**src/rtl/serial_subtractor_pkg.sv**
```systemverilog
// Shared definitions for the bit-serial subtractor: state encoding and
// the default operand width.
package serial_subtractor_pkg;

    localparam int DEF_W = 8;

    localparam logic [1:0] ST_IDLE  = 2'd0;
    localparam logic [1:0] ST_SHIFT = 2'd1;
    localparam logic [1:0] ST_DONE  = 2'd2;

    typedef enum logic [1:0] {
        IDLE  = ST_IDLE,
        SHIFT = ST_SHIFT,
        DONE  = ST_DONE
    } state_t;

endpackage

```
**src/rtl/serial_subtractor_fs.sv**
```systemverilog
// One-bit full subtractor: d = x - y - bi, with borrow-out bo.
module full_subtractor (
    input  logic x,
    input  logic y,
    input  logic bi,
    output logic d,
    output logic bo
);

    assign d  = x ^ y ^ bi;
    assign bo = (~x & y) | (~(x ^ y) & bi);

endmodule

```
**src/rtl/serial_subtractor.sv**
```systemverilog
// Bit-serial W-bit subtractor (a - b - bin), LSB first, one bit per clock.
// A single full-subtractor cell is shared across all bit positions; the
// borrow is carried between bits in a register.
module serial_subtractor
    import serial_subtractor_pkg::*;
#(
    parameter int W = DEF_W
) (
    input  logic         clk,
    input  logic         rst,
    input  logic         start,
    input  logic [W-1:0] a,
    input  logic [W-1:0] b,
    input  logic         bin,
    output logic         busy,
    output logic         done,
    output logic [W-1:0] diff,
    output logic         bout,
    output logic         ovf
);

    localparam int CW = $clog2(W + 1);
    localparam logic [CW-1:0] LAST_BIT = CW'(W - 1);

    state_t          state_q;
    logic [W-1:0]    a_sr_q, b_sr_q, diff_q;
    logic            br_q, a_msb_q, b_msb_q;
    logic [CW-1:0]   cnt_q;
    logic            busy_q, done_q, bout_q, ovf_q;

    logic            fs_d, fs_bo;
    logic [W-1:0]    diff_d;
    logic [CW-1:0]   cnt_d;
    logic            ovf_d;

    full_subtractor u_fs (
        .x  (a_sr_q[0]),
        .y  (b_sr_q[0]),
        .bi (br_q),
        .d  (fs_d),
        .bo (fs_bo)
    );

    // Next values for the shifting result, counter and overflow flag.
    // On the last bit, fs_d is the result MSB, so overflow can be decided
    // in the same cycle and be valid while done is high.
    always_comb begin
        diff_d = {fs_d, diff_q[W-1:1]};
        cnt_d  = cnt_q + CW'(1);
        ovf_d  = (a_msb_q != b_msb_q) && (fs_d != a_msb_q);
    end

    // Control FSM plus datapath registers; DONE accepts a new start like IDLE.
    always_ff @(posedge clk) begin
        if (rst) begin
            state_q <= IDLE;
            a_sr_q  <= '0;
            b_sr_q  <= '0;
            diff_q  <= '0;
            br_q    <= 1'b0;
            a_msb_q <= 1'b0;
            b_msb_q <= 1'b0;
            cnt_q   <= '0;
            busy_q  <= 1'b0;
            done_q  <= 1'b0;
            bout_q  <= 1'b0;
            ovf_q   <= 1'b0;
        end else begin
            case (state_q)
                IDLE, DONE: begin
                    done_q <= 1'b0;
                    if (start) begin
                        a_sr_q  <= a;
                        b_sr_q  <= b;
                        br_q    <= bin;
                        a_msb_q <= a[W-1];
                        b_msb_q <= b[W-1];
                        cnt_q   <= '0;
                        diff_q  <= '0;
                        busy_q  <= 1'b1;
                        state_q <= SHIFT;
                    end else begin
                        state_q <= IDLE;
                    end
                end
                SHIFT: begin
                    diff_q <= diff_d;
                    a_sr_q <= a_sr_q >> 1;
                    b_sr_q <= b_sr_q >> 1;
                    br_q   <= fs_bo;
                    cnt_q  <= cnt_d;
                    if (cnt_q == LAST_BIT) begin
                        busy_q  <= 1'b0;
                        done_q  <= 1'b1;
                        bout_q  <= fs_bo;
                        ovf_q   <= ovf_d;
                        state_q <= DONE;
                    end
                end
                default: begin
                    busy_q  <= 1'b0;
                    done_q  <= 1'b0;
                    state_q <= IDLE;
                end
            endcase
        end
    end

    assign busy = busy_q;
    assign done = done_q;
    assign diff = diff_q;
    assign bout = bout_q;
    assign ovf  = ovf_q;

endmodule

```
**config.mk**
```make
export PLATFORM = asap7
export DESIGN_NAME = serial_subtractor
export DESIGN_NICKNAME = d
export VERILOG_FILES = /design/src/rtl/serial_subtractor_pkg.sv /design/src/rtl/serial_subtractor_fs.sv /design/src/rtl/serial_subtractor.sv
export SDC_FILE = /design/constraint.sdc
export NUM_CORES = 1
export LEC_CHECK = 0
export ABC_AREA = 1
export BUFFER_PORTS_ARGS = -buffer_cell BUFx2_ASAP7_75t_R
export CAP_MARGIN = 15
export CORE_MARGIN = 2
export CORE_UTILIZATION = 46
export CORNER = BC
export DETAILED_ROUTE_END_ITERATION = 10
export GPL_ROUTABILITY_DRIVEN = 0
export PLACE_DENSITY = 0.77
export SLEW_MARGIN = 20
export SYNTH_ARGS = -nofsm -noshare
export SYNTH_HDL_FRONTEND = slang
export SYNTH_HIERARCHICAL = 1
export SYNTH_MINIMUM_KEEP_SIZE = 0
export SYNTH_SLANG_ARGS = --single-unit
```
**constraint.sdc**
```tcl
# times in ps, capacitances in fF
create_clock -name clk -period 220 [get_ports clk]
set_clock_uncertainty 15 [all_clocks]
set_input_delay 66 -clock clk [delete_from_list [all_inputs] [get_ports clk]]
set_output_delay 66 -clock clk [all_outputs]
set_load 1 [all_outputs]
```
; Word level (Yosys, flattened, before mapping)
; Index checks and enable logic that the tools add are counted.
[classes]
reduce_logical = 9
bitwise = 8
eq_ne = 7
add_sub_neg = 1
n_mux = 16
[ops]
columns = cell, n
row1 = one-hot mux 8 bit (2 select lines), 3
row2 = 2-to-1 mux 8 bit, 3
row3 = one-hot mux 4 bit (2 select lines), 1
row4 = AND reduction 2 bit, 4
row5 = adder 4 x 1 -> 4 bit (second input constant), 1
row6 = equality test 4 x 3 -> 1 bit (second input constant), 1
row7 = 2-to-1 mux 1 bit, 4
row8 = 2-to-1 mux 4 bit, 1
row9 = inequality test 2 bit (second input constant), 2
row10 = one-hot mux 1 bit (2 select lines), 2
row11 = one-hot mux 2 bit (2 select lines), 1
row12 = OR reduction 2 bit, 2
row13 = inverter 1 bit, 3
row14 = bitwise AND 1 bit, 2
row15 = equality test 2 x 1 -> 1 bit (second input constant), 1
row16 = equality test 2 bit (second input constant), 1
row17 = logical NOT 2 bit, 1
row18 = 2-to-1 mux 2 bit, 1
row19 = inequality test 1 bit, 2
row20 = nonzero test 2 bit, 1
row21 = XOR 1 bit, 2
row22 = logical AND 1 bit, 1
row23 = OR 1 bit, 1
[word_totals]
regBits = 37
input_bits = 20
word_cells = 53
output_inout_bits = 12

; Depth between registers and ports, before layout
; Gate-level depths: netlist of run 1.
[logic_depth]
word_depth = 5
mapped_depth = 8
mapped_depth_nobuf = 8

; Hierarchy
; Netlist of run 1, hierarchy kept.
[modules_own_cells]
columns = mod, instances, seq_area_each_um2, area_each_um2, cells_per_inst
row1 = serial_subtractor, 1, 10.789, 25.617, 196
row2 = full_subtractor, 1, 0.000, 0.350, 3

; Worst setup path before layout of run 1
; Ideal clock, no wire load.
[synth_timing]
path_kind = register -> register
startpoint = register a_sr_q[0]
endpoint = register ovf_q, in the netlist ovf
setup_ps = 13.9
t_required_ps = 191.1
synth_period_minus_slack_ps = 183.1
arrival_time_ps = 154.2
path_stages_with_launch = 9
slack_ps = 36.9
path_buffers = 0
path_cell_list = DFFHQNx1 > INVx1 > INVx3 > FAx1 > INVx1 > NAND3x1 > NAND2x1 > NAND2x1 > AOI21x1
[synth_between]
elab_chain_cells = 4
[synth_lines]
columns = item, line
row1 = "start, declared", serial_subtractor.sv:26  ; logic [W-1:0] a_sr_q, b_sr_q, diff_q;
row2 = "start signal, assigned", serial_subtractor.sv:88  ; a_sr_q <= a_sr_q >> 1;
row3 = XOR 1 bit (2 in a row), serial_subtractor_fs.sv:10  ; assign d = x ^ y ^ bi;
row4 = net fs_d, serial_subtractor.sv:31  ; logic fs_d, fs_bo;
row5 = inequality test 1 bit, serial_subtractor.sv:50  ; ovf_d = (a_msb_q != b_msb_q) && (fs_d != a_msb_q);
row6 = logical AND 1 bit, serial_subtractor.sv:50
row7 = "end signal, assigned", serial_subtractor.sv:96  ; ovf_q <= ovf_d;
row8 = "end, declared", serial_subtractor.sv:29  ; logic busy_q, done_q, bout_q, ovf_q;
; The timed path passes the listed nets, and every way through them passes these cells.
; A chain may end at the register's enable or synchronous reset.

; Worst setup path after layout of run 1
; Ends and elaborated chain as after synthesis.

==> results of run 1 <==
through the flow:
stage / utilization / power (uW) / hold WS (ps)
3_5_place_dp: 0.536 / 383 / 27.7
5_1_grt: 0.549 / 543 / 21.5
2_1_floorplan: - / 374 / 25.5
6_report: 0.549 / 528 / 23.9
4_1_cts: 0.549 / 531 / 22.3
3_3_place_gp: 0.536 / 383 / 27.7
logic make-up (layout without fill, tap and decap cells):
kind of cell | after synthesis | after routing
adder cells (fa/ha/maj) | 1 | 1
flip-flops | 37 | 37
AO/OA/AOI/OAI | 57 | 57
AND/OR/NAND/NOR | 52 | 52
buffers and inverters | 52 | 85
where the power goes:
| group | switching, uW | leakage (uW) | internal (uW) |
|---|---|---|---|
| Combinational | 62.6 | 0.0104 | 35.6 |
| Clock | 88.3 | 0.000544 | 66.5 |
| Sequential | 6.75 | 0.00604 | 268 |
| Total | 158 | 0.0170 | 370 |
metal layers:
| layer | global-route usage | vias up | routed length, um | share of wire |
|---|---|---|---|---|
| M7 | 0 | - | 0 | 0 |
| M6 | 0 | 0 | 0 | 0 |
| M5 | 0.0183 | 0 | 25 | 0.060 |
| M4 | 0.0175 | 23 | 28 | 0.067 |
| M3 | 0.0708 | 68 | 182 | 0.44 |
| M2 | 0.0884 | 853 | 180 | 0.43 |
| M1 | - | 691 | - | - |
flip-flops by register name (all words and copies together), names as in the netlist:
| register | count |
|---|---|
| b_sr_q | 8 |
| diff | 8 |
| cnt_q | 4 |
| b_msb_q | 1 |
| bout | 1 |
| done | 1 |
| state_q | 2 |
| ovf | 1 |
| a_sr_q | 8 |
| a_msb_q | 1 |
| busy | 1 |
| br_q | 1 |
critical path, cell delays in order, from the launching register on:
cell and delay, ps:
DFFHQNx1 39, INVx1 12, INVx3 8, FAx1 57, INVx1 19, NAND3x1 10
NAND2x1 10, NAND2x1 8, AOI21x1 9
cell usage in the layout (no fill, tap or decap), types with 2 or more instances in the layout:
| master | count |
|---|---|
| AND2x2 | 2 |
| AND3x1 | 4 |
| AO21x1 | 8 |
| AO22x1 | 3 |
| AO22x2 | 4 |
| AOI21x1 | 19 |
| AOI22x1 | 14 |
| BUFx2 | 36 |
| BUFx6f | 2 |
| DFFHQNx1 | 37 |
| INVx1 | 39 |
| INVx3 | 5 |
| NAND2x1 | 21 |
| NAND2x2 | 3 |
| NAND3x1 | 2 |
| NOR2x1 | 19 |
| OA21x2 | 5 |
| OAI21x1 | 3 |
worst max-delay path by stage:
stage                 to  slack, ps  cells past startpoint
floorplan            ovf         37                      8
global placement    br_q         20                      6
detailed placement  br_q         19                      6
CTS                  ovf         21                      8
global route         ovf         11                      8
finish               ovf         20                      8
synthesized netlist by cell type (all sizes together):
| cell | instances |
|---|---|
| BUF | 8 |
| NAND3 | 2 |
| AO21 | 8 |
| AOI22 | 14 |
| DFFHQN | 37 |
| AO22 | 7 |
| INV | 44 |
| OAI21 | 3 |
| OA21 | 5 |
| NAND2 | 24 |
| OR2 | 1 |
| AOI211 | 1 |
| AND2 | 2 |
| AND3 | 4 |
| FA | 1 |
| AOI21 | 19 |
| NOR2 | 19 |
final cells by class:
| cell class | instances | share of cell area |
|---|---|---|
| clock buffers | 6 | 0.0200 |
| inverters | 44 | 0.0708 |
| well taps | 54 | 0.0528 |
| flip-flops and latches | 37 | 0.362 |
| clock inverters | 2 | 0.00489 |
| multi-input cells | 110 | 0.404 |
| repair buffers | 33 | 0.0855 |
==> flow_summary.yaml, run 1 <==
run_status:
  status: "complete, no violations"
floorplanning:
  dieArea_um2: 133
  die_h_um: 11.5
  chipWidth_um: 11.5
  coreArea_um2: 54.3
  std_cell_rows: 27
  top_level_ports: 32
  start_util: 0.478
global_route:
  number_of_global_route_vias_before_repair: 1547
  global_route_wire_length_before_repair_um: 700
  overflow: 0
  maximum_number_of_pins_on_one_net_before_global_route_repair: 29
  track_usage: 0.0397
power:
  power_density_nw_per_um2: 17700
  ir_drop_uv: 3460
  total_leakage_power_uw: 0.0170
layout:
  multi_input_area_um2: 12.1
  design.final.nets: 252
  post_layout_nonfiller_instances: 286
  diodes: 0
  finish.instance_area_um2: 29.8
  register_area_um2: 10.8
  synth_to_layout_area_growth_pct: 14.9
  drive_gt1_frac: 0.263
  layout.filler_cells: 303
timing:
  post-route-period-util: 0.909
  final.setup.tns_ps: 0
  report.final.hold_viol_count: 0
  unrepaired_setup_endpoints_after_global_routing: "false"
  worstMarginPinSlew_ps: 69.1
  fmaxAchievable_mhz: 5000
  min_period_ps: 200
  maxSlewViolCount: 0
  fin_ws_ps: 20.0
  final_setup_vio_count: 0
  worst_slew_margin_rel: 0.784
detailed_routing:
  detailedRoute.firstPassIterationCount: 2
  drt-initial-drc-count: 20
  vias: 1635
  finalWirelength_um: 417
  avgRoutedWirePerCell_um: 1.46
  final_antenna_net_count: 0
  viasPerCell: 5.72
  route.detailed.drc: 0
clocking:
  tritoncts.num_buffers: 5
  clock_sink_count: 37
  htree_num_levels: 2
  cts_hold_repair.buffers: 0
  cts-resized-gates: 0
  tritoncts: "done"
  cts.repair_timing.setup_buffer_count: 0
  ctsLongestPathBuffers: 2
  clk_root_buffer_cell: "BUFx2"
  clk_pin_slew_worst_paths_ps: 26
  worst_skew_pair.late_latency_ps: 39
critical_path:
  worst-r2r-cell-count: 8
  setup.worst_path.start: "a_sr_q[0]"
  critical_path_required_time_ps: 233
  critical_path_class: "reg -> reg"
  cp_data_arrival_time_ps: 212
  crit_path_end_kind: "flop"
  path_max_fanout: 3
  regToRegStartpoint: "a_sr_q[0]"
  r2r_end: "ovf"
  r2r_setup_slack_ps: 20
  crit_path_start_kind: "flop"
synthesis:
  synth.cell_area_um2: 26.0
  synth_seq_area_share: 0.415
  synth_compound_area_frac: 0.268
  ys_ff_latch: 37
  main_combinational_cell_family_by_area_after_synthesis: "compound AO/OA/AOI/OAI gates"
  netlist.top_cell.by_area: "DFFHQNx1"
  yosys_warnings: 33
  synth_top_cells_by_area: "DFFHQNx1, AOI21x1, AOI22x1"
  netlist_instances: 199
  synth_simple_gate_area_frac: 0.189
  synth.top_cell.area_share: 0.415
  synth.avg_cell_area_um2: 0.130
  synth_nets: 220
  synth_xor_xnor_area_share: 0
  netlist-cell-type-count: 24
  synth_adder_area_share: 0.00786
worst_hold_path:
  hold_depth: 3
  hold_critical_path_endpoint: "a_sr_q[4]"
  min-delay-start: "a[4]"
  holdCritPathClass: "in -> reg"
placement:
  hpwl_um: 313
  pre_cts_slack_ps: 18.5
  numPortBuffers: 31
  detailed_place.area_um2: 29.1
  dp.cells: 278
flow_run:
  drv.max_cap_violation_count: 0
(Power assumes the default switching activity.)
==> run 2, diff against run 1 <==
- ABC_AREA: 1 -> default
- PLACE_DENSITY: 0.77 -> 0.78
==> run 2 against run 1 <==
Hold slack got worse by 2.6 ps. Clock power rose by 17%. Wire length decreased by 1.4%. Fmax up 4.6%. Setup slack gained 8.9 ps. Cell count shrank 4.9%. Via count fell by 2.7%. Largest power group unchanged. Highest routed layer unchanged.
==> flow_summary.yaml, run 2 <==
critical_path:
  slowest_stage: "DFFHQNx1"
  setup.worst_path.start: "diff[7]"
  crit_path_start_kind: "flop"
  crit_path_end_kind: "output port"
  critical_path_class: "reg -> out"
  worstPathCellList: "INVx1 > BUFx2"
  critical_path.endpoint: "diff[7]"
  critical_path_required_time_ps: 139
  regToRegStartpoint: "a_sr_q[0]"
  path_max_fanout: 3
  r2r_setup_slack_ps: 30
  r2r_end: "ovf"
  worst-r2r-cell-count: 6
  cp_data_arrival_time_ps: 110
  max_stage_delay_ps: 48
detailed_routing:
  detailedRoute.firstPassIterationCount: 2
  m3WireLength_um: 177
  finalWirelength_um: 411
  avgRoutedWirePerCell_um: 1.51
  drt-initial-drc-count: 75
  vias: 1591
  m4WireLength_um: 44
  route.detailed.drc: 0
  m2_length_um: 165
  viasPerCell: 5.85
  final_antenna_net_count: 0
synthesis:
  synth.top_cell.area_share: 0.449
  ys_ff_latch: 37
  dominantRegCellSynth: "DFFHQNx1"
  netlist_instances: 186
  netlist-cell-type-count: 26
  synth_nets: 207
  synth_top_cells_by_area: "DFFHQNx1, OA21x2, NOR2x1"
  netlist.top_cell.by_area: "DFFHQNx1"
  synth_seq_area_share: 0.449
  synth.avg_cell_area_um2: 0.129
  yosys_warnings: 33
  synth_commonest_cells: "DFFHQNx1, INVx1, NOR2x1, OA21x2, AO32x1"
  synthArstFlopShare: 0
  synth.cell_area_um2: 24.0
layout:
  drive_gt1_frac: 0.355
  finish.instance_area_um2: 28.3
  design.final.nets: 240
  diodes: 0
  synth_to_layout_area_growth_pct: 17.8
  layout.filler_cells: 281
  register_area_um2: 10.8
  layout.cells.most_common_list: "INVx1, DFFHQNx1, BUFx2"
  multi_input_area_um2: 10.4
timing:
  min_period_ps: 191
  fmaxAchievable_mhz: 5230
  worst_slew_margin_rel: 0.712
  maxSlewViolCount: 0
  unrepaired_setup_endpoints_after_global_routing: "false"
  post-route-period-util: 0.869
  worstMarginPinSlew_ps: 92.0
  report.final.hold_viol_count: 0
  final_setup_vio_count: 0
  final.setup.tns_ps: 0
clocking:
  ctsLongestPathBuffers: 2
  clock_sink_count: 37
  cts_hold_repair.buffers: 0
  worst_skew_pair.late_latency_ps: 38
  htree_num_levels: 2
  clk_pin_slew_worst_paths_ps: 25
  cts-resized-gates: 0
  tritoncts: "done"
  clk_root_buffer_cell: "BUFx2"
  tritoncts.num_buffers: 5
  cts.repair_timing.setup_buffer_count: 0
flow_run:
  drv.max_cap_violation_count: 0
power:
  ir_drop_uv: 4280
  total_leakage_power_uw: 0.0159
  power_density_nw_per_um2: 19200
worst_hold_path:
  hold_depth: 1
  holdCritPathClass: "reg -> reg"
floorplanning:
  coreArea_um2: 50.0
  top_level_ports: 32
  chipWidth_um: 11.2
  dieArea_um2: 126
  std_cell_rows: 26
  die_h_um: 11.2
  start_util: 0.480
global_route:
  global_route_wire_length_before_repair_um: 683
  maximum_number_of_pins_on_one_net_before_global_route_repair: 19
  overflow: 0
  number_of_global_route_vias_before_repair: 1474
  track_usage: 0.0419
placement:
  hpwl_um: 318
  detailed_place.area_um2: 27.4
  numPortBuffers: 31
run_status:
  status: "complete, no violations"
-- run 2: routing by layer --
metal | share of wire | global-route usage | vias to the layer above
M6 | 0 | 0 | 0
M2 | 0.40 | 0.0896 | 821
M7 | 0 | 0 | -
M4 | 0.11 | 0.0273 | 20
M5 | 0.058 | 0.0191 | 0
M1 | - | - | 680
M3 | 0.43 | 0.0711 | 70
-- run 2: worst max-delay path: cells and delay by family, from the launching register on --
kind	cells	cell delay, ps
flops	1	48
buf+inv	2	23
-- run 2: worst min path at each step --
stage | startpoint | to | slack [ps]
floorplan | diff[0] | diff[0] | 20
global placement | diff[0] | diff[0] | 21
detailed placement | diff[0] | diff[0] | 21
CTS | diff[0] | diff[0] | 21
global route | diff[0] | diff[0] | 23
finish | diff[0] | diff[0] | 21
-- run 2: layout make-up --
class	instances	share of cell area
inverter	40	0.0644
multi-input combinational	98	0.368
clock buffer	8	0.0320
sequential	37	0.381
tap	52	0.0536
timing repair buffer	37	0.101
-- run 2: cell families after synthesis --
group	Yosys count	synth area share
adders and majority gates	1	0.00850
buffers and inverters	51	0.117
and+or+nand+nor	41	0.157
DFF	37	0.449
AOI/OAI and AO/OA	55	0.262
xor gates and xnor gates	1	0.00668
-- run 2: stage by stage --
step	setup slack [ps]	power, uW	std cells	hold WS [ps]	util
final	28.9	543	272	21.3	0.565
after CTS	27.1	545	272	21.4	0.565
after global placement	15.5	370	264	20.6	0.547
after floorplan	28.1	358	186	19.6	-
after detailed placement	13.8	371	264	20.7	0.547
after global routing	21.5	558	272	22.9	0.565
-- run 2: power by group --
group / switching, uW / internal (uW) / total (uW)
clock network: 84.5 / 97.7 / 182
registers: 9.75 / 268 / 277
logic: 42.1 / 40.9 / 83.0
total: 136 / 406 / 543
